===== src/rtl/pwm_ramp_sequencer.sv =====
// pwm_ramp_sequencer: SPI-written enable/duty registers; an IDLE/WAIT/STEP FSM ramps pwm_duty_cycle toward ramp_target, with ramp_busy and a ramp_done pulse
module pwm_ramp_sequencer #(
  parameter int PRESC_SHIFT = 8
) (
  input  logic       clk,
  input  logic       rst,
  input  logic       wr_valid,
  input  logic [6:0] wr_addr,
  input  logic [7:0] wr_data,
  output logic [7:0] en_reg_out_7_0,
  output logic [7:0] en_reg_out_15_8,
  output logic [7:0] en_reg_pwm_7_0,
  output logic [7:0] en_reg_pwm_15_8,
  output logic [7:0] pwm_duty_cycle,
  output logic       ramp_busy,
  output logic       ramp_done
);
  localparam int CW = 8 + PRESC_SHIFT;
  typedef enum logic [1:0] {S_IDLE, S_WAIT, S_STEP} state_t;
  state_t state, state_n;
  logic [7:0] ramp_target, ramp_step, ramp_interval, duty_n, stepped, st;
  logic [CW-1:0] cnt, cnt_n, reload;
  logic [8:0] sum, diff;
  logic [8:0] sel;
  logic done_n, start, abort;
  always_comb begin
    for (int i = 0; i < 9; i++) sel[i] = wr_valid && wr_addr == 7'(i);
    start = sel[8] && wr_data[0];
    abort = sel[8] && wr_data[1];
    reload = ((CW'(ramp_interval) + CW'(1)) << PRESC_SHIFT) - CW'(1);
    st = ramp_step == 8'd0 ? 8'd1 : ramp_step;
    sum = {1'b0, pwm_duty_cycle} + {1'b0, st};
    diff = {1'b0, pwm_duty_cycle} - {1'b0, st};
    stepped = pwm_duty_cycle < ramp_target ? (sum > {1'b0, ramp_target} ? ramp_target : sum[7:0])
            : ((diff[8] || diff[7:0] < ramp_target) ? ramp_target : diff[7:0]);
    state_n = state;
    cnt_n = cnt;
    duty_n = pwm_duty_cycle;
    done_n = 1'b0;
    if (sel[4]) begin
      duty_n = wr_data;
      state_n = S_IDLE;
    end else if (abort) begin
      state_n = S_IDLE;
    end else if (start) begin
      if (state == S_IDLE && pwm_duty_cycle == ramp_target) done_n = 1'b1;
      else begin
        state_n = S_WAIT;
        cnt_n = reload;
      end
    end else begin
      case (state)
        S_WAIT: begin
          cnt_n = cnt == '0 ? '0 : cnt - CW'(1);
          state_n = cnt <= CW'(1) ? S_STEP : S_WAIT;
        end
        S_STEP: begin
          duty_n = stepped;
          done_n = stepped == ramp_target;
          state_n = stepped == ramp_target ? S_IDLE : S_WAIT;
          cnt_n = reload;
        end
        default: state_n = S_IDLE;
      endcase
    end
  end
  always_ff @(posedge clk) begin
    if (rst) begin
      state <= S_IDLE;
      cnt <= '0;
      pwm_duty_cycle <= '0;
      ramp_done <= 1'b0;
      en_reg_out_7_0 <= '0;
      en_reg_out_15_8 <= '0;
      en_reg_pwm_7_0 <= '0;
      en_reg_pwm_15_8 <= '0;
      ramp_target <= '0;
      ramp_step <= '0;
      ramp_interval <= '0;
    end else begin
      state <= state_n;
      cnt <= cnt_n;
      pwm_duty_cycle <= duty_n;
      ramp_done <= done_n;
      en_reg_out_7_0 <= sel[0] ? wr_data : en_reg_out_7_0;
      en_reg_out_15_8 <= sel[1] ? wr_data : en_reg_out_15_8;
      en_reg_pwm_7_0 <= sel[2] ? wr_data : en_reg_pwm_7_0;
      en_reg_pwm_15_8 <= sel[3] ? wr_data : en_reg_pwm_15_8;
      ramp_target <= sel[5] ? wr_data : ramp_target;
      ramp_step <= sel[6] ? wr_data : ramp_step;
      ramp_interval <= sel[7] ? wr_data : ramp_interval;
    end
  end
  assign ramp_busy = state != S_IDLE;
endmodule


===== config.mk =====
export PLATFORM = asap7
export DESIGN_NAME = pwm_ramp_sequencer
export DESIGN_NICKNAME = d
export VERILOG_FILES = /design/src/rtl/pwm_ramp_sequencer.sv
export SDC_FILE = /design/constraint.sdc
export NUM_CORES = 1
export LEC_CHECK = 0
export ABC_AREA = 0
export BUFFER_PORTS_ARGS = -buffer_cell BUFx2_ASAP7_75t_R
export CORE_MARGIN = 1
export CORE_UTILIZATION = 55
export CORNER = WC
export CTS_CLUSTER_DIAMETER = 20
export DETAILED_ROUTE_END_ITERATION = 10
export PLACE_DENSITY = 0.79
export SYNTH_ARGS = -nofsm -noshare
export SYNTH_HDL_FRONTEND = slang
export SYNTH_SLANG_ARGS = --single-unit
export TNS_END_PERCENT = 1

===== constraint.sdc =====
# times in ps, capacitances in fF
create_clock -name clk -period 860 [get_ports clk]
set_clock_uncertainty 10 [all_clocks]
set_input_delay 86 -clock clk [delete_from_list [all_inputs] [get_ports clk]]
set_output_delay 86 -clock clk [all_outputs]
set_load 2 [all_outputs]

==> results.txt, run 1 <==
Setup repair after global routing could not meet its margin everywhere. The run gives 1120 MHz as the upper clock frequency limit. Routability-driven placement finished with a final weighted congestion of 0.5688.

The time the final worst path needs with I/O delays and setup works out to 892.7 ps. Adding up every negative setup slack in the final design gives -76.98 ps. For this block, wires on M2 add up to 657 um. In this run the horizontal extent of the chip is 14.69 um.

Maximum vdd drop: 703.1 uV. Dividing total power by cell area gives a power density of 1796 mW/mm2. The area growth from synthesis to final layout works out to 6.713%. The tools report the category of the worst setup path capture point as a flop. At the later pin of the worst-skew pair, clock insertion delay measures 96 ps. The quantity of I/O buffers inserted on ports works out to 59. Headroom to the max-slew limit came out at 34.69%. The worst hold path was traced through 2 stages. The synthesized netlist contains 39 unique library cells. The fraction of layout cells with a size suffix above 1 was 42.93%; the post-route worst setup slack was -32.74 ps. The final hold violation count was 0.

The worst register-to-register path has a depth of 17. For the largest net degree at the start of global routing, the log shows 46. For the pin with the worst max-slew slack, the measured transition is 209.0 ps.

Synthesis produced a netlist with a net count of 779. Category of the worst setup path launch point: a flop. For the total area of multi-input combinational cells, the log shows 52.62 um2. Along the worst path, the maximum fanout reaches 5. In this run, the number of DRC markers left after iteration 0 of detailed routing was 167.

The area occupied by registers was 24.20 um2. In the routed design, unresolved DRC markers number 0. Data arrives at the worst endpoint at 977 ps. Clock root buffer: BUFx4_ASAP7_75t_R. Clock tree synthesis found a total of 83 sinks. For the count of final max-slew check failures, the log shows 0. The setup path with the least slack is of type flop to flop.

Walking the worst path, the cells encountered are AND4x1, AO21x2, AO31x2, NAND2x1, FAx1, INVx1, OA222x2, OA211x2, AOI211x1, MAJx2, OR3x1, AO21x2, OAI22x1, AO22x1, OR4x1, OR5x1, AO21x2. The checks that failed: setup timing. Dividing the final minimum period by the clock period gives 103.8%. The die covers 215.9 um2. The number of antenna diodes in the final layout is 0.

For the number of global-route vias before repair, the log shows 5,940. Detailed placement finished with a half-perimeter wire length of 1349 um. The final core utilization was 60.25%; the overall die height was 14.69 um. The total I/O pin count is 60. The run gives 0 as the remaining antenna violation count.

For the number of max-capacitance violations reported, the log shows 0. The core region is 156.9 um2. Count of TritonRoute iterations in the first routing pass: 4. The worst min-delay path category is primary input to flop.

The initial standard-cell utilization of the core is 56.46%. The number of buffers and inverters on the critical path was 1. The run gives 2850 um as the wire length of the first global-routing pass. The run gives 10.13% as the overall routing resource usage. The largest individual stage delay along the critical path comes from the cell DFFHQNx1_ASAP7_75t_R. TritonCTS built the clock tree. Routed wirelength normalized by instance count: 2.008 um. The worst endpoint required time came out at 944 ps.

The number of warnings reported in the yosys synthesis log was 1; the number of buffers added by the clock tree synthesis step was 9. Synthesis handed over a netlist of 757 instances. The critical path runs through a total of 17 cells. The largest single stage delay on the critical path is 86 ps.

The H-tree was split into 3 levels. Summed over all cells, the static leakage comes to 1524 nW. Cell seen most often among critical-path stages: AO21x2_ASAP7_75t_R.

No sink is reached through more buffers than the 2 on the longest clock path. The tools report the post-cts hold buffer count as 0. The total wire length is 1761 um.

Clock-pin slew was measured on the worst setup and hold paths at 44 ps. Sequential elements use 27.32% of the synthesized area. The amount of wire on M3 after detailed routing is 888 um.

The count of final setup violators was 5. The via density per instance was 7.385. The final layout contains 802 nets. After filler insertion, the fill cell instance count of the layout stands at 788.

The kind of cell with the highest combined delay on the critical path is compound AO/OA/AOI/OAI gates. Leftover overflow at the end of global routing: 0. Dividing the synthesized area by the synthesized cell count gives 0.1170 um2.

The total standard cell area after synthesis is 88.60 um2. Counting flops and latches in the post-synthesis netlist gives 83. For this block, the via count after detailed routing is 6,477. The amount of wire on M4 after detailed routing was 188 um. The run finished, with violations left.

The floorplan has 46 rows.
-- registers in the layout, indices dropped and copies added, names as in the netlist --
signal           flops
en_reg_pwm_7_0       8
en_reg_out_15_8      8
ramp_target          8
state                2
en_reg_pwm_15_8      8
ramp_done            1
pwm_duty_cycle       8
ramp_step            8
cnt                 16
ramp_interval        8
en_reg_out_7_0       8
-- cell families after synthesis --
kind of cell	after synthesis	share of synthesized area, %
fa+ha+maj	23	3.735
buf+inv	195	13.30
flops	83	27.32
simple gates	231	23.78
xor+xnor	32	5.792
compound gates	193	26.08
-- worst reg2reg max path: cells and delay by family, from the launching register on --
kind,cells,stage delay [ps]
compound gates,9,391
simple gates,5,240
fa+ha+maj,2,127
flops,1,86
buf+inv,1,38
-- per-stage QoR --
| step | hold WS, ps | instance area, um2 | power [W] | setup WS [ps] | std cells |
|---|---|---|---|---|---|
| after detailed placement | 86.39 | 91.23 | 0.0001095 | -38.87 | 849 |
| after CTS | 36.91 | 94.46 | 0.0001700 | -26.32 | 876 |
| after global routing | 36.56 | 94.55 | 0.0001739 | -64.51 | 877 |
| after floorplan | 69.00 | 88.62 | 0.0001056 | -88.60 | 757 |
| after global placement | 84.51 | 91.23 | 0.0001093 | -21.29 | 849 |
| final | 38.76 | 94.55 | 0.0001698 | -32.74 | 877 |
-- synthesized netlist by cell type --
| master | instances | share of area [%] |
|---|---|---|
| OA22x2_ASAP7_75t_R | 2 | 0.33 |
| OR4x1_ASAP7_75t_R | 7 | 0.81 |
| AO32x1_ASAP7_75t_R | 4 | 0.53 |
| AO211x2_ASAP7_75t_R | 1 | 0.26 |
| OAI22x1_ASAP7_75t_R | 8 | 1.3 |
| NOR2x1_ASAP7_75t_R | 28 | 2.8 |
| OR2x2_ASAP7_75t_R | 16 | 1.6 |
| INVx1_ASAP7_75t_R | 89 | 4.4 |
| OA222x2_ASAP7_75t_R | 9 | 1.8 |
| BUFx2_ASAP7_75t_R | 97 | 8.0 |
| INVx2_ASAP7_75t_R | 3 | 0.20 |
| DFFHQNx1_ASAP7_75t_R | 83 | 27 |
| AND4x1_ASAP7_75t_R | 10 | 1.2 |
| AO22x1_ASAP7_75t_R | 5 | 0.74 |
| AND5x1_ASAP7_75t_R | 1 | 0.13 |
| AND2x2_ASAP7_75t_R | 21 | 2.1 |
| AOI21x1_ASAP7_75t_R | 13 | 1.7 |
| MAJx2_ASAP7_75t_R | 19 | 2.8 |
| AOI22x1_ASAP7_75t_R | 5 | 0.82 |
| BUFx3_ASAP7_75t_R | 4 | 0.39 |
| OA21x2_ASAP7_75t_R | 27 | 3.1 |
| OR3x1_ASAP7_75t_R | 20 | 2.0 |
| AO21x2_ASAP7_75t_R | 3 | 0.35 |
| OA211x2_ASAP7_75t_R | 68 | 9.0 |
| AND3x1_ASAP7_75t_R | 29 | 2.9 |
| AOI211x1_ASAP7_75t_R | 3 | 0.59 |
| XOR2x2_ASAP7_75t_R | 12 | 2.2 |
| NOR3x1_ASAP7_75t_R | 4 | 0.72 |
| AO21x1_ASAP7_75t_R | 25 | 2.5 |
| AOI221x1_ASAP7_75t_R | 1 | 0.23 |
| XNOR2x2_ASAP7_75t_R | 20 | 3.6 |
| AND5x2_ASAP7_75t_R | 1 | 0.33 |
| FAx1_ASAP7_75t_R | 4 | 0.92 |
| NAND2x1_ASAP7_75t_R | 91 | 9.0 |
| OAI21x1_ASAP7_75t_R | 13 | 1.7 |
| AO221x1_ASAP7_75t_R | 4 | 0.66 |
| AO31x2_ASAP7_75t_R | 2 | 0.53 |
| BUFx6f_ASAP7_75t_R | 2 | 0.33 |
| OR5x1_ASAP7_75t_R | 3 | 0.39 |
-- report_power, final --
part / leakage, nW / internal (W) / total [W] / switching [W]
clock network: 35.8 / 0.0000278 / 0.0000634 / 0.0000356
registers: 208 / 0.0000897 / 0.0000901 / 0.000000280
logic: 1280 / 0.00000659 / 0.0000162 / 0.00000834
-- layout by cell type, fill, tap and decap left out, types with 4 or more instances in the layout --
cell | netlist | final
OR4x1_ASAP7_75t_R | 7 | 7
AOI22x1_ASAP7_75t_R | 5 | 5
BUFx4_ASAP7_75t_R | 0 | 9
OR3x1_ASAP7_75t_R | 20 | 20
OAI21x1_ASAP7_75t_R | 13 | 13
AND3x1_ASAP7_75t_R | 29 | 29
OR2x2_ASAP7_75t_R | 16 | 16
AND4x1_ASAP7_75t_R | 10 | 10
AO22x1_ASAP7_75t_R | 5 | 5
AND2x2_ASAP7_75t_R | 21 | 21
OA211x2_ASAP7_75t_R | 68 | 68
FAx1_ASAP7_75t_R | 4 | 4
INVx2_ASAP7_75t_R | 3 | 5
XNOR2x2_ASAP7_75t_R | 20 | 20
NOR3x1_ASAP7_75t_R | 4 | 4
AO21x1_ASAP7_75t_R | 25 | 25
AOI21x1_ASAP7_75t_R | 13 | 13
MAJx2_ASAP7_75t_R | 19 | 19
OAI22x1_ASAP7_75t_R | 8 | 8
OA21x2_ASAP7_75t_R | 27 | 27
BUFx2_ASAP7_75t_R | 97 | 110
NAND2x1_ASAP7_75t_R | 91 | 91
OA222x2_ASAP7_75t_R | 9 | 9
NOR2x1_ASAP7_75t_R | 28 | 28
XOR2x2_ASAP7_75t_R | 12 | 12
DFFHQNx1_ASAP7_75t_R | 83 | 83
INVx1_ASAP7_75t_R | 89 | 87
AO221x1_ASAP7_75t_R | 4 | 4
AO32x1_ASAP7_75t_R | 4 | 4
-- metal layers --
layer	up-vias	part of all wire, %	GRT usage (%)
M1	2571	-	-
M2	3496	37	23.10
M3	374	50	21.25
M4	36	11	2.680
M5	0	1.5	1.901
M6	0	0	0
M7	-	0	0
-- final cells by class --
type	count	share of cell area (%)
clock buffer	10	1.434
clock inverter	6	1.079
inverter	92	4.333
multi-input combinational	479	55.65
sequential	83	25.60
tap	92	2.837
timing repair buffer	115	9.067
-- path summary, 6_finish.rpt --
| kind | startpoint | to | slack (ps) |
|---|---|---|---|
| hold / removal | rst | cnt[10] | 39 |
| hold reg to reg | cnt[13] | cnt[13] | 88 |
| setup reg to reg | ramp_step[3] | state[0] | -33 |
| setup / recovery | ramp_step[3] | state[0] | -33 |
-- what timing repair did --
action,4_1_cts,5_1_grt
setup buffers,11,1
resized for setup,1,1
pin swaps,8,2
endpoints found under the setup margin,7,9
Power figures use the tool's default switching activity.
==> inputs of run 2 (changes only) <==
==> constraint.sdc (replaced) <==
# times in ps, capacitances in fF
create_clock -name clk -period 860 [get_ports clk]
set_clock_uncertainty 10 [all_clocks]
set_input_delay 172 -clock clk [delete_from_list [all_inputs] [get_ports clk]]
set_output_delay 172 -clock clk [all_outputs]
set_load 2 [all_outputs]
==> results.txt, run 2 (same netlist as run 1, synthesis figures left out) <==
Power per unit of standard cell area: 1709 mW/mm2 (-4.8%). The measured slew at the worst slew-check pin works out to 265.8 ps (+56.83 ps). Cell count of the worst reg-to-reg path: 18 (+1). For the DRC violations left, the log shows 0 (unchanged).

The slowest cell on the critical path was DFFHQNx1_ASAP7_75t_R. TritonCTS built the clock tree. The flow ran to the end, but the final reports show violations. The library cells used most frequently in the layout, excluding fill and tap cells, are BUFx2_ASAP7_75t_R, NAND2x1_ASAP7_75t_R, INVx1_ASAP7_75t_R, DFFHQNx1_ASAP7_75t_R, OA211x2_ASAP7_75t_R. The number of inserted filler cells in the final layout was 784 (-0.51%). The final reports fail on setup timing.

The clock latency at the later pin of the worst-skew pair came out at 96 ps (about the same). The worst register-to-register path begins at ramp_step[6]. The tools report the critical path startpoint as ramp_step[6].

The tools report the category of the worst setup path capture point as a flop. The number of buffers and inverters on the critical path was 3 (+2). In this run the most critical hold path is launched from ramp_interval[7]. The arrival time of data at the critical path endpoint is 977 ps (about the same).

The via density per instance was 7.467 (+1.1%); the number of flip-flops in the largest register was 16 (unchanged). The remaining antenna violation count is 0 (unchanged). The quantity of I/O buffers inserted on ports was 59 (unchanged).

The largest incremental delay on the critical path is 88 ps (+2 ps), and the critical path depth in cells is 18 (+1). The run gives 0 (unchanged) as the post-cts hold buffer count. The final-stage net count was 796 (-0.75%).

The overall die height came out at 14.69 um (unchanged). Walking the worst path, the cells encountered are AND4x1, AO21x2, BUFx2, NAND2x1, FAx1, BUFx2, OR4x1, OA211x2, XNOR2x2, XNOR2x2, OR3x1, BUFx2, NAND2x1, AOI211x1, AND3x1, OR2x2, OR5x1, AO21x2. The tightest min-delay check is of the flop to flop type. The register containing the most flip-flops in the final layout is cnt.

The number of global-route vias before repair is 5,897 (-0.72%). The total core area is 156.9 um2 (unchanged), and the final cell area excluding filler cells is 93.94 um2 (-0.65%). The tools report the category of the worst setup path launch point as a flop.

The tools report the maximum vdd drop as 793.3 uV (+13%). Amount of wire on M3 after detailed routing: 845 um (-4.8%). For the worst reg-to-reg setup slack, the log shows -34 ps (about the same). The cell sitting at the root of the clock tree is a BUFx4_ASAP7_75t_R. The total via count in the routed design is 6,504 (+0.42%), and the global placement routability congestion is 0.5683 (about the same). The total wire length was 1745 um (-0.91%); the routed wirelength normalized by instance count was 2.003 um (-0.23%). The most frequent standard cell in the layout excluding fill and tap cells was BUFx2_ASAP7_75t_R.

The area growth from synthesis to final layout is 6.022%, and the count of final max-slew check failures is 0 (unchanged). The largest net degree at the start of global routing came out at 55 (+20%). Grouping stages by cell kind, the critical path spends the most delay in simple AND/OR/NAND/NOR gates. The logs give 187 (+12%) for the first-iteration detailed-routing DRC count and 197 um (+4.8%) for the amount of wire on M4 after detailed routing.

The leftover overflow at the end of global routing is 0 (unchanged). The tools report the wire length on M2 as 663 um (+0.91%). The run gives 1359 um (+0.73%) as the half-perimeter wire length after placement. The logs give 3 (unchanged) for the deepest level of the CTS H-tree and 215.9 um2 (unchanged) for the die footprint. Share of the clock period used by the worst path: 103.9% (+0.14 points). The number of instances on the worst hold path was 2 (unchanged); the deepest clock path buffer count was 2 (unchanged). The number of diodes added for antenna fixing is 0 (unchanged), and the final core utilization is 59.86% (-0.39 points).

The time the final worst path needs with I/O delays and setup is 893.9 ps (+1.183 ps), and the number of standard cells in the layout, taps in and fillers out is 871 (-0.68%). The type of the worst setup path was flop to flop. The horizontal die dimension came out at 14.69 um (unchanged). Fraction of layout cells with a size suffix above 1: 42.49% (-0.44 points).

The tools report the headroom to the max-slew limit as 16.93% (-18 points). The total I/O pin count is 60 (unchanged). The logs give 91.23 um2 (unchanged) for the placed standard-cell area and 89.32 ps (+50.56 ps) for the hold slack. The logs give 83 (unchanged) for the count of clock tree sinks and -33.93 ps (-1.182 ps) for the post-route worst setup slack. Clock slew at the register clock pins of the worst setup and hold paths: 45 ps (about the same). The floorplan row count is 46 (unchanged), and the count of final setup violators is 5 (unchanged). The maximum fanout along the worst path is 4 (-1).

The run gives 56.46% (unchanged) as the initial standard-cell utilization of the core. The logs give 943 ps (about the same) for the worst endpoint required time and 1498 nW (-1.7%) for the standby leakage power. The count of TritonRoute iterations in the first routing pass is 5 (+1), and the upper clock frequency limit is 1119 MHz (-0.13%). The overall routing resource usage was 9.969% (-0.17 points).

Number of buffers added by the clock tree synthesis step: 9 (unchanged). Number of placed instances with taps included: 850 (+0.12%). Setup repair after global routing could not meet its margin everywhere.

The wire length of the first global-routing pass was 2822 um (-0.98%); the number of max-capacitance violations reported was 0 (unchanged). The run gives 0 (unchanged) as the final hold violation count. Counting stages on the worst path, the most repeated cell is BUFx2_ASAP7_75t_R.
run 2: cell types whose count changed in the layout (fill, tap and decap cells not counted), sizes merged:
| cell | change |
|---|---|
| BUF | -7 |
| CKINVDC | +1 |
run 2: final cells by class:
class	count	area, um2	area share [%]
inverters	92	4.097	4.361
repair buffers	109	8.063	8.583
well taps	92	2.683	2.856
clock inverters	7	1.356	1.443
flip-flops and latches	83	24.20	25.76
multi-input cells	479	52.62	56.01
clock buffers	9	0.9185	0.9778
run 2: worst paths after layout:
| check | to |
|---|---|
| max | state[0] |
| min | cnt[15] |
| max reg2reg | state[0] |
| min reg2reg | cnt[15] |
run 2: power breakdown:
part           leakage (nW)  switching, W  internal (W)
clock                  26.8     0.0000354     0.0000193
combinational          1260    0.00000820    0.00000627
sequential              208   0.000000277     0.0000897
total                  1500     0.0000439      0.000115
run 2: repair_timing:
item,in CTS,in global routing
pin swaps,8,3
resized for setup,1,0
setup buffers,1,4
gates cloned,0,0
setup endpoints to repair,5,8
run 2: tightest hold or removal path, delay by kind of cell, from the launching register on:
family	cells	cell delay, ps
DFF	1	88
and+or+nand+nor	1	31
AOI/OAI and AO/OA	1	13
run 2: metrics by stage:
stage	TNS, ps	setup slack (ps)	total power [W]
6_report	-80.99	-33.93	0.0001606
5_1_grt	-176.9	-49.64	0.0001645
4_1_cts	-54.70	-27.54	0.0001603
3_5_place_dp	-72.43	-36.16	0.0001095
3_3_place_gp	-38.21	-19.30	0.0001093
2_1_floorplan	-357.8	-88.60	0.0001056
run 2: per-layer routing:
layer / track usage (%) / share of wire, % / up-vias
M7: 0 / 0 / -
M6: 0 / 0 / 0
M5: 2.172 / 2.2 / 0
M4: 2.941 / 11 / 40
M3: 20.22 / 48 / 378
M2: 23.01 / 38 / 3528
M1: - / - / 2558
==> inputs of run 3 (changes only) <==
==> constraint.sdc (replaced) <==
# times in ps, capacitances in fF
create_clock -name clk -period 820 [get_ports clk]
set_clock_uncertainty 10 [all_clocks]
set_input_delay 164 -clock clk [delete_from_list [all_inputs] [get_ports clk]]
set_output_delay 164 -clock clk [all_outputs]
set_load 2 [all_outputs]
==> results.txt, run 3 (same netlist as run 1, synthesis figures left out) <==
The run finished, with violations left. The checks that failed: setup timing. The clock slew at the register clock pins of the worst setup and hold paths was 43 ps (about the same); the total core area was 156.9 um2 (unchanged). The die footprint was 215.9 um2 (unchanged); the number of flip-flops in the largest register was 16 (unchanged). For the deepest level of the CTS H-tree, the log shows 3 (unchanged).

The run gives 0 (unchanged) as the leftover overflow at the end of global routing. The run gives 0 (unchanged) as the remaining antenna violation count. The worst setup path is captured at a flop. The root buffer cell chosen for the clock tree is BUFx4_ASAP7_75t_R. The total I/O pin count is 60 (unchanged), and the measured slew at the worst slew-check pin is 223.8 ps (-42.00 ps). Fraction of layout cells with a size suffix above 1: 44.99% (+2.5 points). The register containing the most flip-flops in the final layout is cnt. The logs give 1395 um (+2.6%) for the half-perimeter wire length after placement and 0 (unchanged) for the count of final max-slew check failures.

The area growth from synthesis to final layout was 8.902%. The number of buffers added by the clock tree synthesis step was 9 (unchanged); the standby leakage power was 1580 nW (+5.5%). The top cell types in the final layout, fill and taps aside, are BUFx2_ASAP7_75t_R, NAND2x1_ASAP7_75t_R, INVx1_ASAP7_75t_R, DFFHQNx1_ASAP7_75t_R, OA211x2_ASAP7_75t_R.

The time the final worst path needs with I/O delays and setup was 892.0 ps (-1.926 ps). The category of the worst setup path launch point was a flop. The largest net degree at the start of global routing came out at 51 (-7.3%). TritonCTS built the clock tree. The logs give -470.8 ps (-389.8 ps) for the setup TNS and 0.0001819 W (+13%) for the sum of internal, switching and leakage power. The deepest clock path buffer count was 2 (unchanged); the count of clock tree sinks was 83 (unchanged). The most frequent standard cell in the layout excluding fill and tap cells was BUFx2_ASAP7_75t_R. Worst min-delay path category: flop to flop. The logs give 0 (unchanged) for the post-cts hold buffer count and 0 (unchanged) for the number of max-capacitance violations reported. The final hold violation count is 0 (unchanged), and the post-route worst setup slack is -72.00 ps (-38.07 ps). The run gives 1121 uV (+41%) as the maximum vdd drop. The amount of wire on M3 after detailed routing is 906 um (+7.2%), and the arrival time of data at the critical path endpoint is 953 ps (-24 ps). Number of global-route vias before repair: 6,237 (+5.8%).

The number of diodes added for antenna fixing was 0 (unchanged). Setup repair after global routing could not meet its margin everywhere. The share of the clock period used by the worst path was 108.8% (+4.8 points); the count of final setup violators was 9 (+4). The routed wirelength normalized by instance count is 2.010 um (+0.33%). The upper clock frequency limit is 1121 MHz (+0.22%), and the wire length of the first global-routing pass is 2944 um (+4.3%). The wire length on M2 was 666 um (+0.45%); the total wire length was 1811 um (+3.8%).

The power per unit of standard cell area works out to 1885 mW/mm2 (+10%). The tools report the worst endpoint required time as 881 ps (-62 ps). The maximum fanout along the worst path is 3 (-1), and the number of standard cells in the layout, taps in and fillers out is 901 (+3.4%).

The floorplan row count is 46 (unchanged), and the horizontal die dimension is 14.69 um (unchanged). The cell count of the worst reg-to-reg path came out at 23 (+5). The number of instances on the worst hold path is 2 (unchanged).

The overall die height works out to 14.69 um (unchanged). The setup path with the least slack is of type flop to flop. The via density per instance was 7.364 (-1.4%); the headroom to the max-slew limit was 30.05% (+13 points). The DRC violations left came out at 0 (unchanged). The amount of wire on M4 after detailed routing is 192 um (-2.5%), and the total via count in the routed design is 6,635 (+2.0%).

The clock latency at the later pin of the worst-skew pair was 95 ps (about the same). The quantity of I/O buffers inserted on ports was 59 (unchanged); the overall routing resource usage was 10.47% (+0.50 points). The global placement routability congestion was 0.6203 (+9.2%).

The logs give 4 (-1) for the count of TritonRoute iterations in the first routing pass and 826 (+3.8%) for the final-stage net count. The number of placed instances with taps included came out at 873 (+2.7%). The initial standard-cell utilization of the core came out at 56.46% (unchanged). The first-iteration detailed-routing DRC count was 256 (+37%).
-- run 3: changes by cell type in the layout (fill, tap and decap cells not counted), sizes merged --
| cell | previous run | this run |
|---|---|---|
| BUF | 118 | 150 |
| CKINVDC | 3 | 1 |
-- run 3: final timing paths --
kind,start,slack (ps),end
setup / recovery,ramp_step[5],-72,pwm_duty_cycle[3]
hold reg to reg,ramp_interval[7],88,cnt[15]
hold / removal,ramp_interval[7],88,cnt[15]
setup reg to reg,ramp_step[5],-72,pwm_duty_cycle[3]
-- run 3: critical path, stage by stage (launching register included) --
cell and delay (ps):
DFFHQNx1_ASAP7_75t_R 87, AND4x1_ASAP7_75t_R 56, AO21x2_ASAP7_75t_R 41, AO31x2_ASAP7_75t_R 41, NAND2x2_ASAP7_75t_R 17, FAx1_ASAP7_75t_R 89
BUFx2_ASAP7_75t_R 49, BUFx2_ASAP7_75t_R 29, BUFx2_ASAP7_75t_R 28, BUFx2_ASAP7_75t_R 27, BUFx2_ASAP7_75t_R 27, BUFx2_ASAP7_75t_R 28
BUFx2_ASAP7_75t_R 27, BUFx2_ASAP7_75t_R 28, BUFx2_ASAP7_75t_R 27, BUFx2_ASAP7_75t_R 27, BUFx2_ASAP7_75t_R 29, OAI22x1_ASAP7_75t_R 29
BUFx2_ASAP7_75t_R 39, BUFx2_ASAP7_75t_R 24, INVx1_ASAP7_75t_R 14, OA21x2_ASAP7_75t_R 28, OA222x2_ASAP7_75t_R 46, NOR2x1_ASAP7_75t_R 16
-- run 3: layer usage --
metal	share of wire, %	track usage (%)	vias up
M1	-	-	2618
M6	0	0	0
M5	2.5	2.502	0
M2	37	24.17	3591
M7	0	0	-
M4	11	2.680	45
M3	50	21.35	381
-- run 3: cell type report --
type,count,area (um2)
multi-input cells,479,52.79
fillers,780,60.45
clock inverters,5,0.7727
flip-flops and latches,83,24.20
inverters,92,4.097
repair buffers,139,10.38
well taps,92,2.683
clock buffers,11,1.560
-- run 3: repair_timing --
| item | 4_1_cts | 5_1_grt |
|---|---|---|
| cloned | 0 | 0 |
| endpoints found under the setup margin | 9 | 9 |
| pin swaps | 15 | 1 |
| resized for setup | 9 | 0 |
| setup buffers | 12 | 0 |
-- run 3: through the flow --
step	setup WS [ps]	util, %	area [um2]	hold WS (ps)
after detailed placement	-71.67	59.24	92.98	91.64
after CTS	-65.47	61.48	96.49	88.28
after floorplan	-128.6	-	88.62	80.14
after global routing	-100.6	61.48	96.49	91.88
final	-72.00	61.48	96.49	88.20
after global placement	-53.42	59.24	92.98	84.70
-- run 3: power breakdown --
part	total, W	switching (W)	leakage [nW]	internal [W]
combinational	0.0000177	0.00000899	1330	0.00000737
sequential	0.0000945	0.000000271	208	0.0000940
clock	0.0000697	0.0000367	40.0	0.0000330
